Note: the PDK is modified. The flow below ran on ASAP7 with modified .lib files, in which the cells' delays, pin capacitances and power were randomly rescaled. The results are therefore not those of the original ASAP7. The other PDK files (.lef, .gds, wire RC) are unchanged.

`src/rtl/linebuf_pkg.sv`:
```
// Shared types and constants for the row-delay line-buffer sequencer.
package linebuf_pkg;

  typedef enum logic [2:0] {
    IDLE,
    CLR,
    FILL,
    GAP,
    STREAM
  } state_t;

  // Edges from pixel acceptance to the registered window pair.
  localparam int unsigned PIPE_LAT = 2;

endpackage

```
`src/rtl/linebuf_pos_cnt.sv`:
```
// Raster position counters: column wraps at width-1 and advances the row.
module linebuf_pos_cnt
  import linebuf_pkg::*;
#(
  parameter int ADD_WIDTH = 4
) (
  input  logic                 clk,
  input  logic                 rst,
  input  logic                 clr,
  input  logic                 inc,
  input  logic [ADD_WIDTH-1:0] width,
  input  logic [ADD_WIDTH-1:0] height,
  output logic [ADD_WIDTH-1:0] col,
  output logic [ADD_WIDTH-1:0] row,
  output logic                 last_col,
  output logic                 last_row
);

  assign last_col = (col == width - ADD_WIDTH'(1));
  assign last_row = (row == height - ADD_WIDTH'(1));

  always_ff @(posedge clk) begin
    if (rst || clr) begin
      col <= '0;
      row <= '0;
    end else if (inc) begin
      if (last_col) begin
        col <= '0;
        row <= row + ADD_WIDTH'(1);
      end else begin
        col <= col + ADD_WIDTH'(1);
      end
    end
  end

endmodule

```
`src/rtl/linebuf_fifo_ctrl.sv`:
```
// Row-delay FIFO sequencer emitting (current, row-above) pixel pairs.
// Define LINEBUF_TOP_PAD_EN to also emit row-0 pairs with a zero upper pixel.
module linebuf_fifo_ctrl
  import linebuf_pkg::*;
#(
  parameter int DATA_WIDTH = 16,
  parameter int FIFO_SIZE  = 10,
  parameter int ADD_WIDTH  = 4
) (
  input  logic                  clk,
  input  logic                  rst,
  input  logic                  start,
  input  logic [ADD_WIDTH-1:0]  ifm_width,
  input  logic [ADD_WIDTH-1:0]  ifm_height,
  input  logic                  pix_valid,
  input  logic [DATA_WIDTH-1:0] pix_data,
  output logic                  pix_ready,
  output logic                  fifo_wr_en,
  output logic                  fifo_wr_inc,
  output logic                  fifo_wr_clr,
  output logic                  fifo_rd_en,
  output logic                  fifo_rd_inc,
  output logic                  fifo_rd_clr,
  output logic [DATA_WIDTH-1:0] fifo_din,
  input  logic [DATA_WIDTH-1:0] fifo_dout,
  output logic                  win_valid,
  output logic [DATA_WIDTH-1:0] win_cur,
  output logic [DATA_WIDTH-1:0] win_up,
  output logic [ADD_WIDTH-1:0]  win_col,
  output logic [ADD_WIDTH-1:0]  win_row,
  output logic                  done,
  output logic                  cfg_err
);

`ifdef LINEBUF_TOP_PAD_EN
  localparam logic PAD_EN = 1'b1;
`else
  localparam logic PAD_EN = 1'b0;
`endif

  state_t                              state;
  logic [ADD_WIDTH-1:0]                w_q, h_q, col, row;
  logic                                last_col, last_row, accept, cfg_ok;
  logic [PIPE_LAT-1:0]                 p_val, p_pad, p_last;
  logic [PIPE_LAT-1:0][DATA_WIDTH-1:0] p_data;
  logic [PIPE_LAT-1:0][ADD_WIDTH-1:0]  p_col, p_row;

  assign accept      = pix_valid & pix_ready;
  assign cfg_ok      = (ifm_width != '0) && (int'(ifm_width) <= FIFO_SIZE) && (ifm_height != '0);
  assign fifo_wr_inc = fifo_wr_en;
  assign fifo_rd_inc = fifo_rd_en;
  assign fifo_din    = p_data[0];

  linebuf_pos_cnt #(.ADD_WIDTH(ADD_WIDTH)) u_pos (
    .clk      (clk),
    .rst      (rst),
    .clr      (state == CLR),
    .inc      (accept),
    .width    (w_q),
    .height   (h_q),
    .col      (col),
    .row      (row),
    .last_col (last_col),
    .last_row (last_row)
  );

  always_ff @(posedge clk) begin
    if (rst) begin
      state       <= IDLE;
      w_q         <= '0;
      h_q         <= '0;
      pix_ready   <= 1'b0;
      fifo_wr_en  <= 1'b0;
      fifo_rd_en  <= 1'b0;
      fifo_wr_clr <= 1'b1;
      fifo_rd_clr <= 1'b1;
      cfg_err     <= 1'b0;
    end else begin
      fifo_wr_en  <= 1'b0;
      fifo_rd_en  <= 1'b0;
      fifo_wr_clr <= 1'b0;
      fifo_rd_clr <= 1'b0;
      cfg_err     <= 1'b0;
      case (state)
        IDLE: begin
          if (start) begin
            if (cfg_ok) begin
              w_q         <= ifm_width;
              h_q         <= ifm_height;
              fifo_wr_clr <= 1'b1;
              fifo_rd_clr <= 1'b1;
              state       <= CLR;
            end else begin
              cfg_err <= 1'b1;
            end
          end
        end
        CLR: begin
          pix_ready <= 1'b1;
          state     <= FILL;
        end
        FILL, STREAM: begin
          if (accept) begin
            fifo_wr_en <= 1'b1;
            fifo_rd_en <= (state == STREAM);
            if (last_col) begin
              pix_ready <= 1'b0;
              state     <= last_row ? IDLE : GAP;
            end
          end
        end
        GAP: begin
          // The row's last write lands during GAP, so rewinding both pointers
          // one cycle later cannot collide with an enable.
          fifo_wr_clr <= 1'b1;
          fifo_rd_clr <= 1'b1;
          pix_ready   <= 1'b1;
          state       <= STREAM;
        end
        default: begin
          pix_ready <= 1'b0;
          state     <= IDLE;
        end
      endcase
    end
  end

  always_ff @(posedge clk) begin
    if (rst) begin
      p_val     <= '0;
      p_pad     <= '0;
      p_last    <= '0;
      p_data    <= '0;
      p_col     <= '0;
      p_row     <= '0;
      win_valid <= 1'b0;
      win_cur   <= '0;
      win_up    <= '0;
      win_col   <= '0;
      win_row   <= '0;
      done      <= 1'b0;
    end else begin
      p_val                  <= {p_val[PIPE_LAT-2:0], accept & ((state == STREAM) | PAD_EN)};
      p_pad[PIPE_LAT-1:1]    <= p_pad[PIPE_LAT-2:0];
      p_last[PIPE_LAT-1:1]   <= p_last[PIPE_LAT-2:0];
      p_data[PIPE_LAT-1:1]   <= p_data[PIPE_LAT-2:0];
      p_col[PIPE_LAT-1:1]    <= p_col[PIPE_LAT-2:0];
      p_row[PIPE_LAT-1:1]    <= p_row[PIPE_LAT-2:0];
      // Stage 0 data doubles as fifo_din, so it only moves on acceptance.
      if (accept) begin
        p_data[0] <= pix_data;
        p_pad[0]  <= (state == FILL);
        p_last[0] <= last_col & last_row;
        p_col[0]  <= col;
        p_row[0]  <= row;
      end
      win_valid <= p_val[PIPE_LAT-1];
      win_cur   <= p_data[PIPE_LAT-1];
      win_up    <= p_pad[PIPE_LAT-1] ? '0 : fifo_dout;
      win_col   <= p_col[PIPE_LAT-1];
      win_row   <= p_row[PIPE_LAT-1];
      done      <= p_val[PIPE_LAT-1] & p_last[PIPE_LAT-1];
    end
  end

endmodule

```
`config.mk`:
```
export PLATFORM = asap7
export DESIGN_NAME = linebuf_fifo_ctrl
export DESIGN_NICKNAME = d
export VERILOG_FILES = /design/src/rtl/linebuf_pkg.sv /design/src/rtl/linebuf_pos_cnt.sv /design/src/rtl/linebuf_fifo_ctrl.sv
export SDC_FILE = /design/constraint.sdc
export NUM_CORES = 1
export LEC_CHECK = 0
export ABC_CLOCK_PERIOD_IN_PS = 481
export BUFFER_PORTS_ARGS = -buffer_cell BUFx4_ASAP7_75t_R
export CAP_MARGIN = 30
export CORE_ASPECT_RATIO = 0.5
export CORE_MARGIN = 1.2
export CORE_UTILIZATION = 54
export CORNER = TC
export CTS_BUF_LIST = BUFx8_ASAP7_75t_R
export CTS_CLUSTER_DIAMETER = 10
export CTS_CLUSTER_SIZE = 28
export DETAILED_ROUTE_END_ITERATION = 10
export PLACE_DENSITY = 0.8
export SLEW_MARGIN = 40
export SYNTH_ARGS = -nofsm -noshare
export SYNTH_HDL_FRONTEND = slang
export SYNTH_HIERARCHICAL = 1
export SYNTH_MINIMUM_KEEP_SIZE = 0
export SYNTH_SLANG_ARGS = --single-unit
export TC_NLDM_LIB_FILES = /design/modified/asap7sc7p5t_AO_RVT_TT_nldm_211120.lib /design/modified/asap7sc7p5t_INVBUF_RVT_TT_nldm_220122.lib /design/modified/asap7sc7p5t_OA_RVT_TT_nldm_211120.lib /design/modified/asap7sc7p5t_SIMPLE_RVT_TT_nldm_211120.lib /design/modified/asap7sc7p5t_SEQ_RVT_TT_nldm_220123.lib
```
`constraint.sdc`:
```
# times in ps, capacitances in fF
create_clock -name clk -period 481 [get_ports clk]
set_input_delay 0 -clock clk [delete_from_list [all_inputs] [get_ports clk]]
set_output_delay 0 -clock clk [all_outputs]
set_load 0.5 [all_outputs]
```
`asap7_excerpts/config.mk`:
```
# From asap7/config.mk (excerpt)
# A value set with ?= is a default, which the design's own settings replace.
export DONT_USE_CELLS          = *x1p*_ASAP7* *xp*_ASAP7*
export DONT_USE_CELLS          += SDF* ICG*
export PLACE_DENSITY ?= 0.60
export MIN_ROUTING_LAYER       ?= M2
export MIN_CLK_ROUTING_LAYER   ?= M4
export MAX_ROUTING_LAYER       ?= M7
```
`asap7_excerpts/tech.lef`:
```
# From asap7/lef/asap7_tech_1x_201209.lef (excerpt)
LAYER M1
  TYPE ROUTING ;
  DIRECTION VERTICAL ;
  PITCH 0.036 ;
  WIDTH 0.018 ;
END M1
LAYER M2
  TYPE ROUTING ;
  DIRECTION HORIZONTAL ;
  WIDTH 0.018 ;
  PITCH 0.045 0.036 ;
END M2
LAYER M3
  TYPE ROUTING ;
  DIRECTION VERTICAL ;
  PITCH 0.036 ;
  WIDTH 0.018 ;
END M3
LAYER M4
  TYPE ROUTING ;
  DIRECTION HORIZONTAL ;
  PITCH 0.048 ;
  WIDTH 0.024 ;
END M4
LAYER M5
  TYPE ROUTING ;
  DIRECTION VERTICAL ;
  PITCH 0.048 ;
  WIDTH 0.024 ;
END M5
LAYER M6
  TYPE ROUTING ;
  DIRECTION HORIZONTAL ;
  PITCH 0.064 ;
  WIDTH 0.032 ;
END M6
LAYER M7
  TYPE ROUTING ;
  DIRECTION VERTICAL ;
  PITCH 0.064 ;
  WIDTH 0.032 ;
  TYPE ROUTING ;
  DIRECTION VERTICAL ;
END M7
# From asap7/lef/asap7sc7p5t_28_R_1x_220121a.lef (excerpt)
SITE asap7sc7p5t
  CLASS CORE ;
  SIZE 0.054 BY 0.270 ;
END asap7sc7p5t
```
`asap7_excerpts/setRC.tcl`:
```
# From asap7/setRC.tcl (excerpt)
# kohm/um and fF/um, for estimates until the routed wires are extracted.
set_layer_rc -layer M2 -resistance 4.62311E-02 -capacitance 1.84542E-01
set_layer_rc -layer M3 -resistance 3.63251E-02 -capacitance 1.53955E-01
set_layer_rc -layer M4 -resistance 2.03083E-02 -capacitance 1.89434E-01
set_layer_rc -layer M5 -resistance 1.93005E-02 -capacitance 1.71593E-01
set_layer_rc -layer M6 -resistance 1.18619E-02 -capacitance 1.76146E-01
set_layer_rc -layer M7 -resistance 1.25311E-02 -capacitance 1.47030E-01
set_wire_rc -signal -resistance 3.23151E-02 -capacitance 1.73323E-01
set_wire_rc -clock -resistance 5.13971E-02 -capacitance 1.44549E-01
```
`asap7_excerpts/modified/cells.lib`:
```
/* modified .lib (not the original values) */
/* An excerpt, not the whole library; the values are the modified ones that the flow read. It holds,
   for a selection of cell families, the type with the most total area after synthesis of the first
   run. It also covers part of the worst setup path after layout of the first run. Some of that
   path's arcs have their delay table, with only the index points near the path's slews and loads.
   Of an arc's conditions, only those that set its delay on the path are kept. Further tables are
   examples, with their first few index points only. Units and nominal conditions, the same in each
   file, are given once. Other cells, attributes and tables are omitted. */
/* /design/modified/asap7sc7p5t_AO_RVT_TT_nldm_211120.lib (modified) */
library (asap7sc7p5t_AO_RVT_TT_nldm_211120) {
  delay_model : table_lookup;
  capacitive_load_unit (1,ff);
  leakage_power_unit : "1pW";
  time_unit : "1ps";
  voltage_unit : "1V";
  input_threshold_pct_fall : 50;
  input_threshold_pct_rise : 50;
  nom_voltage : 0.7;
  output_threshold_pct_fall : 50;
  output_threshold_pct_rise : 50;
  slew_lower_threshold_pct_fall : 10;
  slew_lower_threshold_pct_rise : 10;
  slew_upper_threshold_pct_fall : 90;
  slew_upper_threshold_pct_rise : 90;
  lu_table_template (delay_template_7x7_x1) {
    variable_1 : input_net_transition;
    variable_2 : total_output_net_capacitance;
  }
  cell (AO21x1_ASAP7_75t_R) {
    area : 0.08748;
    leakage_power () {
      value : 88.5731;
    }
    pin (Y) {
      direction : output;
      function : "(A1 * A2) + (B)";
      max_capacitance : 46.08;
      timing () {
        related_pin : "A1";
        timing_sense : positive_unate;
        timing_type : combinational;
        cell_rise (delay_template_7x7_x1) {
          index_1 ("5, 10");
          index_2 ("0.72, 1.44");
          values ( \
            "12.6214, 15.0986", \
            "13.46, 15.9361" \
          );
        }
      }
    }
    pin (A1) {
      direction : input;
      capacitance : 0.472621;
    }
    pin (A2) {
      direction : input;
      capacitance : 0.484517;
    }
    pin (B) {
      direction : input;
      capacitance : 0.485126;
    }
  }
}
/* /design/modified/asap7sc7p5t_INVBUF_RVT_TT_nldm_220122.lib (modified) */
library (asap7sc7p5t_INVBUF_RVT_TT_nldm_211120) {
  lu_table_template (delay_template_7x7_x1) {
    variable_1 : input_net_transition;
    variable_2 : total_output_net_capacitance;
  }
  power_lut_template (power_template_7x7_x1) {
    variable_1 : input_transition_time;
    variable_2 : total_output_net_capacitance;
  }
  cell (BUFx2_ASAP7_75t_R) {
    area : 0.0729;
    leakage_power () {
      value : 96.8625;
    }
    pin (Y) {
      direction : output;
      function : "A";
      max_capacitance : 92.16;
      timing () {
        related_pin : "A";
        timing_sense : positive_unate;
        timing_type : combinational;
        cell_rise (delay_template_7x7_x1) {
          index_1 ("5, 10, 20");
          index_2 ("1.44, 2.88, 5.76");
          values ( \
            "14.911, 17.8304, 23.0911", \
            "16.4762, 19.3343, 24.6914", \
            "19.3207, 22.1981, 27.4355" \
          );
        }
      }
      internal_power () {
        related_pin : "A";
        rise_power (power_template_7x7_x1) {
          index_1 ("5, 10");
          index_2 ("1.44, 2.88");
          values ( \
            "0.236358, 0.247661", \
            "0.231401, 0.241766" \
          );
        }
      }
    }
    pin (A) {
      direction : input;
      capacitance : 0.438109;
    }
  }
  cell (INVx1_ASAP7_75t_R) {
    area : 0.04374;
    leakage_power () {
      value : 40.4155;
    }
    pin (Y) {
      direction : output;
      function : "!A";
      max_capacitance : 46.08;
      timing () {
        related_pin : "A";
        timing_sense : negative_unate;
        timing_type : combinational;
        cell_fall (delay_template_7x7_x1) {
          index_1 ("5, 10, 20, 40");
          index_2 ("2.88, 5.76, 11.52");
          values ( \
            "10.9856, 18.8359, 34.5598", \
            "12.4629, 20.2853, 35.9192", \
            "15.4574, 23.2655, 38.9752", \
            "20.6499, 29.4412, 45.0702" \
          );
        }
      }
    }
    pin (A) {
      direction : input;
      capacitance : 0.409152;
    }
  }
}
/* /design/modified/asap7sc7p5t_OA_RVT_TT_nldm_211120.lib (modified) */
library (asap7sc7p5t_OA_RVT_TT_nldm_211120) {
  lu_table_template (delay_template_7x7_x1) {
    variable_1 : input_net_transition;
    variable_2 : total_output_net_capacitance;
  }
  cell (OA211x2_ASAP7_75t_R) {
    area : 0.11664;
    pin (Y) {
      direction : output;
      function : "(A1 * B * C) + (A2 * B * C)";
      max_capacitance : 92.16;
      timing () {
        related_pin : "B";
        timing_sense : positive_unate;
        timing_type : combinational;
        when : "(A1 * A2 * C)";
        cell_fall (delay_template_7x7_x1) {
          index_1 ("10, 20, 40");
          index_2 ("1.44, 2.88, 5.76");
          values ( \
            "36.467, 40.4693, 46.7956", \
            "39.7344, 43.7174, 50.0866", \
            "47.2505, 51.1808, 57.6004" \
          );
        }
      }
    }
    pin (A1) {
      direction : input;
      capacitance : 0.390474;
    }
    pin (A2) {
      direction : input;
      capacitance : 0.413526;
    }
    pin (B) {
      direction : input;
      capacitance : 0.31505;
    }
    pin (C) {
      direction : input;
      capacitance : 0.323563;
    }
  }
  cell (OA22x2_ASAP7_75t_R) {
    area : 0.1458;
    leakage_power () {
      value : 164.116;
    }
    pin (Y) {
      direction : output;
      function : "(A1 * B1) + (A1 * B2) + (A2 * B1) + (A2 * B2)";
      max_capacitance : 92.16;
    }
    pin (A1) {
      direction : input;
      capacitance : 0.437788;
    }
    pin (A2) {
      direction : input;
      capacitance : 0.46869;
    }
    pin (B1) {
      direction : input;
      capacitance : 0.400122;
    }
    pin (B2) {
      direction : input;
      capacitance : 0.443727;
    }
  }
}
/* /design/modified/asap7sc7p5t_SIMPLE_RVT_TT_nldm_211120.lib (modified) */
library (asap7sc7p5t_SIMPLE_RVT_TT_nldm_211120) {
  lu_table_template (delay_template_7x7_x1) {
    variable_1 : input_net_transition;
    variable_2 : total_output_net_capacitance;
  }
  power_lut_template (power_template_7x7_x1) {
    variable_1 : input_transition_time;
    variable_2 : total_output_net_capacitance;
  }
  cell (AND3x1_ASAP7_75t_R) {
    area : 0.08748;
    leakage_power () {
      value : 60.456;
    }
    pin (Y) {
      direction : output;
      function : "(A * B * C)";
      max_capacitance : 46.08;
      timing () {
        related_pin : "C";
        timing_sense : positive_unate;
        timing_type : combinational;
        cell_fall (delay_template_7x7_x1) {
          index_1 ("20, 40, 80");
          index_2 ("0.72, 1.44, 2.88");
          values ( \
            "17.4183, 19.6993, 23.8977", \
            "22.081, 24.4586, 28.7641", \
            "28.5104, 31.0105, 35.3374" \
          );
        }
      }
    }
    pin (A) {
      direction : input;
      capacitance : 0.430521;
    }
    pin (B) {
      direction : input;
      capacitance : 0.403701;
    }
    pin (C) {
      direction : input;
      capacitance : 0.403172;
    }
  }
  cell (NAND2x1_ASAP7_75t_R) {
    area : 0.08748;
    leakage_power () {
      value : 49.2672;
    }
    pin (Y) {
      direction : output;
      function : "(!A) + (!B)";
      max_capacitance : 46.08;
      timing () {
        related_pin : "A";
        timing_sense : negative_unate;
        timing_type : combinational;
        cell_rise (delay_template_7x7_x1) {
          index_1 ("5, 10, 20");
          index_2 ("0.72, 1.44");
          values ( \
            "11.8299, 15.2091", \
            "13.7854, 17.2756", \
            "17.9558, 21.3801" \
          );
        }
      }
    }
    pin (A) {
      direction : input;
      capacitance : 0.792146;
    }
    pin (B) {
      direction : input;
      capacitance : 0.792265;
    }
  }
  cell (NOR2x1_ASAP7_75t_R) {
    area : 0.08748;
    leakage_power () {
      value : 58.2646;
    }
    pin (Y) {
      direction : output;
      function : "(!A * !B)";
      max_capacitance : 46.08;
      timing () {
        related_pin : "A";
        timing_sense : negative_unate;
        timing_type : combinational;
        cell_rise (delay_template_7x7_x1) {
          index_1 ("5, 10");
          index_2 ("0.72, 1.44, 2.88");
          values ( \
            "8.73638, 11.3774, 16.5801", \
            "10.1517, 12.8136, 18.0434" \
          );
        }
      }
      internal_power () {
        related_pin : "B";
        rise_power (power_template_7x7_x1) {
          index_1 ("5, 10");
          index_2 ("0.72, 1.44");
          values ( \
            "0.218958, 0.223249", \
            "0.212016, 0.218619" \
          );
        }
      }
    }
    pin (A) {
      direction : input;
      capacitance : 0.841142;
    }
    pin (B) {
      direction : input;
      capacitance : 0.854431;
    }
  }
  cell (OR3x1_ASAP7_75t_R) {
    area : 0.08748;
    leakage_power () {
      value : 79.0292;
    }
    pin (Y) {
      direction : output;
      function : "(A) + (B) + (C)";
      max_capacitance : 46.08;
      timing () {
        related_pin : "A";
        timing_sense : positive_unate;
        timing_type : combinational;
        cell_fall (delay_template_7x7_x1) {
          index_1 ("10, 20, 40");
          index_2 ("0.72, 1.44");
          values ( \
            "34.5534, 39.1919", \
            "38.2561, 42.8833", \
            "45.3152, 50.0471" \
          );
        }
      }
    }
    pin (A) {
      direction : input;
      capacitance : 0.419971;
    }
    pin (B) {
      direction : input;
      capacitance : 0.392674;
    }
    pin (C) {
      direction : input;
      capacitance : 0.392877;
    }
  }
  cell (XNOR2x1_ASAP7_75t_R) {
    area : 0.17496;
    pin (Y) {
      direction : output;
      function : "(A * B) + (!A * !B)";
      max_capacitance : 46.08;
      timing () {
        related_pin : "A";
        timing_sense : positive_unate;
        timing_type : combinational;
        when : "B";
        cell_fall (delay_template_7x7_x1) {
          index_1 ("10, 20, 40");
          index_2 ("0.72, 1.44");
          values ( \
            "21.9127, 24.432", \
            "25.6102, 28.1917", \
            "31.6192, 34.1909" \
          );
        }
      }
    }
    pin (A) {
      direction : input;
      capacitance : 1.13967;
    }
    pin (B) {
      direction : input;
      capacitance : 1.13726;
    }
  }
  cell (XNOR2x2_ASAP7_75t_R) {
    area : 0.16038;
    leakage_power () {
      value : 212.883;
    }
    pin (Y) {
      direction : output;
      function : "(A * B) + (!A * !B)";
      max_capacitance : 92.16;
    }
    pin (A) {
      direction : input;
      capacitance : 0.729491;
    }
    pin (B) {
      direction : input;
      capacitance : 0.705261;
    }
  }
}
/* /design/modified/asap7sc7p5t_SEQ_RVT_TT_nldm_220123.lib (modified) */
library (asap7sc7p5t_SEQ_RVT_TT_nldm_220123) {
  lu_table_template (delay_template_7x7) {
    variable_1 : input_net_transition;
    variable_2 : total_output_net_capacitance;
  }
  power_lut_template (passive_power_template_7x1) {
    variable_1 : input_transition_time;
  }
  cell (DFFHQNx1_ASAP7_75t_R) {
    area : 0.2916;
    leakage_power () {
      value : 206.763;
    }
    pin (QN) {
      direction : output;
      function : "IQN";
      max_capacitance : 46.08;
      timing () {
        related_pin : "CLK";
        timing_sense : non_unate;
        timing_type : rising_edge;
        cell_rise (delay_template_7x7) {
          index_1 ("10, 20");
          index_2 ("0.72, 1.44");
          values ( \
            "61.7364, 67.9319", \
            "65.8744, 72.0717" \
          );
        }
      }
    }
    pin (CLK) {
      direction : input;
      capacitance : 0.308578;
      internal_power () {
        when : "(!D * !QN)";
        fall_power (passive_power_template_7x1) {
          index_1 ("5, 10");
          values ( \
            "0.694343, 0.69019" \
          );
        }
      }
    }
    pin (D) {
      direction : input;
      capacitance : 0.363234;
    }
    ff (IQN,IQNN) {
      clocked_on : "CLK";
      next_state : "!D";
    }
  }
}
```
Results with the modified .lib:
The excerpt's cells in the synthesized netlist of the first run

Instances and area:

| cell             | number | area (um^2) |
|---|---|---|
| DFFHQNx1         | 120    | 34.992 |
| BUFx2            | 71     | 5.176 |
| NOR2x1           | 59     | 5.161 |
| INVx1            | 88     | 3.849 |
| OA22x2           | 25     | 3.645 |
| AND3x1           | 28     | 2.449 |
| OA211x2          | 16     | 1.866 |
| AO21x1           | 15     | 1.312 |
| XNOR2x2          | 5      | 0.802 |
| OR3x1            | 9      | 0.787 |
| NAND2x1          | 7      | 0.612 |
| XNOR2x1          | 2      | 0.350 |
| other types (18) | 39     | 4.695 |
| total            | 484    | 65.697 |

Slew, load and delay along the final worst setup path of the first run

Loads are pin plus wire capacitance. Wire resistance can move a delay away from a plain table lookup.

Path type: register to register
Clock arrival at the launching flip-flop: 49.0 ps

Arc by arc:

| cell     | timing arc | transitions  | input wire delay (ps) | input slew (ps) | load capacitance (fF) | cell delay (ps) |
|---|---|---|---|---|---|---|
| DFFHQNx1 | CLK -> QN  | rise -> rise | 0.0                   | 11.0            | 0.43                  | 59.6 |
| INVx1    | A -> Y     | rise -> fall | 0.0                   | 18.8            | 5.28                  | 21.4 |
| OR3x1    | A -> Y     | fall -> fall | 0.3                   | 34.0            | 1.34                  | 47.2 |
| XNOR2x1  | A -> Y     | fall -> fall | 0.1                   | 21.4            | 1.24                  | 27.9 |
| OA211x2  | B -> Y     | fall -> fall | 0.1                   | 16.6            | 4.46                  | 46.0 |
| AND3x1   | C -> Y     | fall -> fall | 0.4                   | 26.4            | 0.88                  | 19.4 |
| OA211x2  | A1 -> Y    | fall -> fall | 0.0                   | 8.2             | 1.39                  | 32.0 |
| OR3x1    | B -> Y     | fall -> fall | 0.1                   | 15.0            | 0.38                  | 36.2 |
| OA211x2  | B -> Y     | fall -> fall | 0.0                   | 12.6            | 0.40                  | 34.4 |

Arrival: 374.1 ps
Required time: 522.3 ps
Path slack: 148.2 ps

Results with the modified .lib:
==> qor.yml, run 1 <==
outcome:
  status: "completed"
floorplanning:
  start_util_pct: 55.9
  dieArea_um2: 184
  ios: 110
  std_cell_rows: 28
  core_area_um2: 118
  fp.dieH_um: 10.2
  die_width_um: 18.0
cts:
  cts_root_buf: "BUFx8"
  cts_resized: 0
  worstSkewPairLatency_ps: 49
  ctsHoldBuffers: 99
  numCtsBuffers: 17
  cts_num_sinks: 120
  cts.clk_slew.worst_paths_ps: 12
  clockBufferDepth: 2
  cts_setup_buffers: 0
  cts_tree: "done"
  htree_levels: 4
sta:
  layout_min_cycle_time_ps: 333
  setup-tns-final_ps: 0
  maxSlewViolCount: 0
  skew_ps: 2.87
  hold_viol: 0
  worst_pin_slew_ps: 133
  maxSlewHeadroom_pct: 58.5
  period_share_pct: 69.2
  setup_viol: 0
  rsz0062_at_grt: "no"
  fin_ws_ps: 148
  max_freq_mhz: 3000
  holdWs_ps: 4.14
place:
  place_congestion: 0.541
  io_buffers: 109
  placed_area_um2: 72.8
  hpwl_um: 720
  place_ws_ps: 154
critical_path:
  cp_data_arrival_time_ps: 374
  crit_path_end: "state[1]"
  startpoint: "w_q[0]"
  reg2reg_depth: 8
  worst_setup_path_end_kind: "register"
  crit_buf_inv: 1
  critical-path-max-stage-delay_ps: 60
  worstReg2RegEnd: "state[1]"
  ff2ff_setup_slack_ps: 148
  path_depth: 8
  worst-path-max-fanout: 7
  r2r-start: "w_q[0]"
  worst_path_most_repeated_cell: "OA211x2"
  slowest_stage: "DFFHQNx1"
  path_delay_family: "compound AO/OA/AOI/OAI gates"
  cp_cell_sequence: "INVx1, OR3x1, XNOR2x1, OA211x2, AND3x1, OA211x2, OR3x1, OA211x2"
  start_kind: "register"
  crit_type: "register to register"
  required_ps: 522
logic_synthesis:
  synth.most_common_cell: "DFFHQNx1"
  synth-seq-cells: 120
  synthTopCellsByCount: "DFFHQNx1 (120), INVx1 (88), BUFx2 (71)"
  yosysSeqAreaShare_pct: 53.3
  synthesis.nets: 528
  ys_warn_count: 33
  synth_flop_cell: "DFFHQNx1"
  netlist_area_um2: 65.7
  synth.top_cell.area_share_pct: 53.3
  syn_avg_cell_area_um2: 0.136
  yosysUniqueCellTypes: 30
  synth_top_cell_by_area: "DFFHQNx1"
  syn_inst: 484
  ys_async_sr_fraction_pct: 0
  yosys-top-cells-area: "DFFHQNx1 (53%), BUFx2 (7.9%), NOR2x1 (7.9%)"
finish:
  final_layout_size_suffix_gt1_share_pct: 46.6
  fin_area_um2: 84.4
  areaGrowthSynthToFinish_pct: 28.5
  diodes: 0
  nets: 681
  fill_cells: 496
power_and_ir_drop:
  leakagePower_nw: 64.6
  ir_drop_uv: 3750
  finalPower_mw: 0.781
  power_density_mw_per_mm2: 9250
run:
  maxCapViolations: 0
global_routing:
  grt_max_degree: 59
  gr-total-overflow: 0
  grt_pass1_vias: 4124
  grt_pass1_wl_um: 1770
  track_usage_pct: 7.56
drt:
  wl_m4_um: 81
  viasPerCell: 5.93
  routed_wl_um: 1080
  post_drt_wl_per_cell_um: 1.53
  first_pass_iters: 4
  drt_iter0_markers: 51
  m2_length_um: 386
  via_count: 4190
  m3_length_um: 542
  drtAntennaViolNets: 0
  drc: 0
worst_hold_path:
  hold_class: "primary input to register"
==> flip-flops by register name, summed over array words and instances, names as in the netlist, 3 cells and up <==
register,count
w_q,4
p_row,8
win_col,4
fifo_din,16
u_pos/row,4
p_col,8
h_q,4
win_up,16
win_cur,16
win_row,4
u_pos/col,4
p_data,16
state,3
==> tightest hold or removal path: stages <==
cell and delay [ps]:
BUFx2 13, BUFx4 20, BUFx2 15, OA22x2 21
==> kinds of logic after synthesis <==
family          share of synthesized area, %
compound gates                          12.0
simple gates                            16.8
buf+inv                                 14.9
flops                                   53.3
xor+xnor                                2.97
==> layer usage <==
layer  global-route usage, %  up-vias  part of all wire [%]
M7                         0        -                     0
M6                         0        0                     0
M5                      3.59        4                   6.3
M4                      2.54       91                   7.5
M3                      15.8      233                    50
M2                      14.9     2091                    36
M1                         -     1771                     -
==> cells in the final DEF, fill, tap and decap left out, drive strengths merged <==
cell type	instances
AND2	2
AND3	28
AND4	6
AND5	2
AO21	15
AO221	1
AOI21	2
AOI22	1
BUF	230
DFFHQN	120
INV	102
NAND2	8
NAND3	1
NOR2	59
NOR3	2
OA21	3
OA211	16
OA22	25
OAI21	2
OR2	2
OR3	9
OR4	2
XNOR2	7
XOR2	5
==> worst min path at each step <==
stage | startpoint | to | slack (ps) | depth (start not counted)
final | pix_data[0] | fifo_din[0] | 4 | 4
after global routing | pix_data[4] | fifo_din[4] | 2 | 4
after CTS | pix_data[1] | fifo_din[1] | 3 | 4
after detailed placement | fifo_dout[9] | win_up[9] | 19 | 2
after global placement | fifo_dout[10] | win_up[10] | 19 | 2
after floorplan | pix_data[0] | fifo_din[0] | 8 | 1
==> through the flow <==
step	std cells	utilization, %
after floorplan	484	-
after global placement	575	61.9
after detailed placement	575	61.9
after CTS	706	71.8
after global routing	706	71.8
final	706	71.8
==> cell type report <==
class                           count  area [um2]  area share (%)
Clock inverter                     12       0.919            1.09
Tap cell                           56        1.63            1.93
Sequential cell                   120        35.0            41.5
Multi-Input combinational cell    198        20.9            24.7
Clock buffer                       20        3.50            4.15
Inverter                           90        3.97            4.70
Timing Repair Buffer              210        18.5            21.9
==> power by group <==
| group | internal (mW) | switching (mW) |
|---|---|---|
| logic | 0.0684 | 0.0302 |
| clock network | 0.206 | 0.0876 |
| registers | 0.384 | 0.00519 |
| total | 0.658 | 0.123 |
No activity file was read; power rests on OpenSTA's default activity.
==> run 2: changes to the inputs <==
- ABC_AREA: unset -> 1
- ABC_CLOCK_PERIOD_IN_PS: 481 -> 280
- CORE_UTILIZATION: 54 -> 52
- clock period: 481 -> 280 ps (I/O delays scaled with it)
Results with the modified .lib:
==> run 2 against run 1 <==
Maximum frequency grew 25%; synthesized area grew 5.8%; first-iteration DRC count grew 73%; power grew 110%; die area grew 8.0%; worst hold slack lost 1.5 ps; clock-buffer cell count shrank 3; via count grew 9.6%; design area grew 6.8%; clock skew is essentially flat.
==> qor.yml, run 2 <==
place:
  place_ws_ps: 4.93
  io_buffers: 109
  hpwl_um: 817
  placed_area_um2: 77.6
  place_congestion: 0.534
drt:
  drc: 0
  drt_iter0_markers: 88
  post_drt_wl_per_cell_um: 1.55
  routed_wl_um: 1220
  drtAntennaViolNets: 0
  first_pass_iters: 3
  via_count: 4592
  viasPerCell: 5.84
worst_hold_path:
  holdPathEnd: "p_row[7]"
  min_from: "rst"
  hold_depth: 4
  hold_class: "primary input to register"
cts:
  htree_levels: 4
  numCtsBuffers: 17
  cts.clk_slew.worst_paths_ps: 12
  clockBufferDepth: 2
  cts_tree: "done"
  cts_root_buf: "BUFx8"
  cts_num_sinks: 120
  worstSkewPairLatency_ps: 49
sta:
  period_share_pct: 95.2
  fin_ws_ps: 13.4
  skew_ps: 2.85
  maxSlewViolCount: 0
  setup-tns-final_ps: 0
  maxSlewHeadroom_pct: 64.0
  setup_viol: 0
  max_freq_mhz: 3750
  rsz0062_at_grt: "no"
  holdWs_ps: 2.62
  worst_pin_slew_ps: 115
  layout_min_cycle_time_ps: 267
  hold_viol: 0
logic_synthesis:
  synth_top_cell_by_area: "DFFHQNx1"
  synth_flop_cell: "DFFHQNx1"
  synth.most_common_cell: "DFFHQNx1"
  syn_inst: 531
  synthTopCellsByCount: "DFFHQNx1 (120), INVx1 (98), NOR2x1 (69)"
  synthesis.nets: 575
  yosys-top-cells-area: "DFFHQNx1 (50%), NOR2x1 (8.7%), INVx1 (6.2%)"
  ys_warn_count: 33
  netlist_area_um2: 69.5
  synth.top_cell.area_share_pct: 50.4
  synth-seq-cells: 120
  yosysSeqAreaShare_pct: 50.4
  yosysUniqueCellTypes: 29
  syn_avg_cell_area_um2: 0.131
  ys_async_sr_fraction_pct: 0
global_routing:
  grt_pass1_wl_um: 2010
  grt_max_degree: 30
  gr-total-overflow: 0
  track_usage_pct: 7.90
  grt_pass1_vias: 4511
critical_path:
  ff2ff_setup_slack_ps: 13
  worstReg2RegEnd: "state[1]"
  reg2reg_depth: 11
  start_kind: "register"
  r2r-start: "u_pos/col[1]"
  worst_setup_path_end_kind: "register"
  crit_type: "register to register"
  required_ps: 312
  cp_data_arrival_time_ps: 299
  worst-path-max-fanout: 5
floorplanning:
  core_area_um2: 127
  fp.dieH_um: 10.6
  dieArea_um2: 198
  std_cell_rows: 29
  die_width_um: 18.7
  start_util_pct: 54.6
  ios: 110
run:
  maxCapViolations: 0
finish:
  fin_area_um2: 90.1
  areaGrowthSynthToFinish_pct: 29.7
  nets: 760
  diodes: 0
  mostFrequentLayoutCells: "DFFHQNx1 (120), BUFx2 (111), BUFx4 (109), INVx1 (97), NOR2x1 (69)"
  final_common_cell: "DFFHQNx1"
  final_layout_size_suffix_gt1_share_pct: 44.2
power_and_ir_drop:
  power_density_mw_per_mm2: 18300
  ir_drop_uv: 8210
  leakagePower_nw: 68.2
  finalPower_mw: 1.65
outcome:
  status: "completed"
run 2: final cells by class:
type | count | area, um2
Inverter | 107 | 4.83
Fill cell | 576 | 37.1
Clock inverter | 14 | 1.25
Clock buffer | 17 | 2.97
Sequential cell | 120 | 35.0
Timing Repair Buffer | 229 | 20.0
Multi-Input combinational cell | 241 | 24.4
Tap cell | 58 | 1.69
run 2: power by group:
part / switching [mW] / internal, mW
clock network: 0.161 / 0.320
logic: 0.155 / 0.250
registers: 0.0234 / 0.742
run 2: metal layers:
metal	routed length, um	track usage [%]
M2	444	15.5
M3	607	16.7
M4	102	3.04
M5	62	3.19
M6	0	0
M7	0	0
run 2: worst max path at each step:
stage	cells past startpoint	startpoint	endpoint	slack, ps
2_1_floorplan	11	w_q[0]	state[0]	18
3_3_place_gp	11	w_q[0]	state[1]	12
3_5_place_dp	11	w_q[0]	state[1]	5
4_1_cts	11	w_q[0]	state[1]	10
5_1_grt	11	u_pos/col[1]	state[1]	2
6_report	11	u_pos/col[1]	state[1]	13
run 2: critical path, stage by stage, from the launching register on:
cell and delay [ps]:
DFFHQNx1 81, INVx2 16, NAND2x1 12, AOI21x1 10, NOR2x1 11, AOI21x1 17, AND2x4 21, AND3x1 30
INVx1 12, NAND2x1 18, AOI21x1 11, AOI211x1 9
run 2: through the flow:
step	instances	util, %
after CTS	783	70.6
after global placement	642	61.0
after global routing	786	70.8
after detailed placement	642	61.0
final	786	70.8
after floorplan	531	-
run 2: cell families after synthesis:
family | synth area share, %
xor gates and xnor gates | 2.31
buffers and inverters | 14.6
DFF | 50.4
AOI/OAI and AO/OA | 15.0
and+or+nand+nor | 17.8
run 2: repair_timing:
action	4_1_cts	5_1_grt
setup buffers	0	2
hold buffers	110	1
setup endpoints to repair	0	2
gates resized for setup	0	1
hold endpoints to repair	69	1
==> run 3: changes to the inputs <==
- CORE_UTILIZATION: 52 -> 45
- PLACE_DENSITY: 0.8 -> 0.71
Results with the modified .lib:
==> run 3 against run 2 <==
Clock skew up 0.10 ps; sequential share of layout area up 0.094 points; register-to-register slack about the same; global-route usage down 1.1 points; maximum frequency down 0.25%; clock power down 4.6%; design area down 0.24%; setup slack worse by 0.66 ps; critical path type unchanged; highest routed layer unchanged.
==> qor.yml, run 3 (synthesis results as in run 2) <==
floorplanning:
  ios: 110
  start_util_pct: 47.5
  fp.dieH_um: 11.2
  die_width_um: 20.0
  dieArea_um2: 223
  std_cell_rows: 31
  core_area_um2: 146
critical_path:
  worstReg2RegEnd: "state[1]"
  critical-path-max-stage-delay_ps: 81
  slowest_stage: "DFFHQNx1"
  worst_setup_path_end_kind: "register"
  startpoint: "u_pos/col[1]"
  ff2ff_setup_slack_ps: 13
  cp_cell_sequence: "INVx2, NAND2x1, AOI21x1, NOR2x1, AOI21x1, AND2x4, AND3x1, INVx1, NAND2x1, AOI21x1, AOI211x1"
  worst_path_most_repeated_cell: "AOI21x1"
  cp_data_arrival_time_ps: 298
  start_kind: "register"
  r2r-start: "u_pos/col[1]"
  worst-path-max-fanout: 5
  reg2reg_depth: 11
  crit_type: "register to register"
  required_ps: 311
sta:
  skew_ps: 2.95
  maxSlewViolCount: 0
  setup_viol: 0
  maxSlewHeadroom_pct: 64.7
  max_freq_mhz: 3740
  layout_min_cycle_time_ps: 267
  hold_viol: 0
  rsz0062_at_grt: "no"
  worst_pin_slew_ps: 113
  setup-tns-final_ps: 0
  period_share_pct: 95.4
cts:
  worstSkewPairLatency_ps: 49
  htree_levels: 4
  cts_tree: "done"
  clockBufferDepth: 2
  cts.clk_slew.worst_paths_ps: 11
  cts_num_sinks: 120
  cts_root_buf: "BUFx8"
  numCtsBuffers: 17
  cts_setup_buffers: 0
place:
  io_buffers: 109
  hpwl_um: 816
  place_congestion: 0.549
  placed_area_um2: 77.8
drt:
  first_pass_iters: 3
  via_count: 4412
  post_drt_wl_per_cell_um: 1.49
  viasPerCell: 5.60
  drc: 0
  drt_iter0_markers: 97
  drtAntennaViolNets: 0
  routed_wl_um: 1180
global_routing:
  track_usage_pct: 6.79
  gr-total-overflow: 0
  grt_pass1_vias: 4491
  grt_max_degree: 31
  grt_pass1_wl_um: 1970
finish:
  seq_area_um2: 35.0
  final_layout_size_suffix_gt1_share_pct: 43.9
  multiInputGateArea_um2: 24.4
  fin_area_um2: 89.9
  final_common_cell: "DFFHQNx1"
  areaGrowthSynthToFinish_pct: 29.4
  fill_cells: 761
  mostFrequentLayoutCells: "DFFHQNx1 (120), BUFx2 (111), BUFx4 (109), INVx1 (98), NOR2x1 (69)"
  final_util_pct: 61.4
  nets: 758
  diodes: 0
run:
  maxCapViolations: 0
power_and_ir_drop:
  power_density_mw_per_mm2: 18000
  leakagePower_nw: 67.7
  ir_drop_uv: 5150
worst_hold_path:
  holdPathEnd: "fifo_din[3]"
  hold_depth: 4
  hold_class: "primary input to register"
  min_from: "pix_data[3]"
outcome:
  status: "completed"
## run 3: changes by cell type in the layout (fill, tap and decap cells not counted), sizes merged
cell  delta
BUF      -2
## run 3: final cells by class
cell class	count	share of cell area (%)
clock inverter	14	1.15
clock buffer	17	3.31
sequential	120	38.9
tap	62	2.01
inverter	107	5.37
multi-input combinational	241	27.1
timing repair buffer	227	22.1
## run 3: worst max path at each step
stage	to	slack, ps	depth (start not counted)
after global routing	state[1]	0.09	11
final	state[1]	13	11
after floorplan	state[0]	18	11
after CTS	state[1]	8	11
after global placement	state[1]	11	11
after detailed placement	state[1]	4	11
## run 3: what timing repair did
| item | CTS | global route |
|---|---|---|
| hold endpoints to repair | 71 | 0 |
| resized for setup | 0 | 1 |
| setup endpoints to repair | 0 | 2 |
| hold buffers | 111 | 0 |
## run 3: power breakdown
group / internal [mW] / total [mW] / switching (mW)
logic: 0.245 / 0.394 / 0.149
clock network: 0.308 / 0.459 / 0.151
registers: 0.743 / 0.768 / 0.0256
total: 1.30 / 1.62 / 0.325
## run 3: per-layer routing
| layer | track usage, % | routed length (um) | vias to the layer above |
|---|---|---|---|
| M7 | 0 | 0 | - |
| M6 | 0 | 0 | 0 |
| M5 | 3.20 | 70 | 0 |
| M4 | 2.17 | 77 | 82 |
| M3 | 13.6 | 567 | 177 |
| M2 | 14.2 | 461 | 2206 |
| M1 | - | - | 1947 |
## run 3: critical path, delay by kind of cell, from the launching register on
| family | cells | cell delay, ps |
|---|---|---|
| and+or+nand+nor | 5 | 91 |
| buffers and inverters | 2 | 30 |
| AOI/OAI and AO/OA | 4 | 45 |
| DFF | 1 | 81 |
## run 3: per-stage QoR
step | instances | total power [mW] | setup WS, ps | hold slack [ps]
detailed placement | 646 | 1.15 | 3.58 | 19.2
CTS | 788 | 1.63 | 8.41 | 2.71
floorplan | 531 | 1.09 | 17.7 | -2.93
global placement | 646 | 1.14 | 11.4 | 19.1
global route | 788 | 1.67 | 0.0863 | 1.86
finish | 788 | 1.62 | 12.8 | 4.52
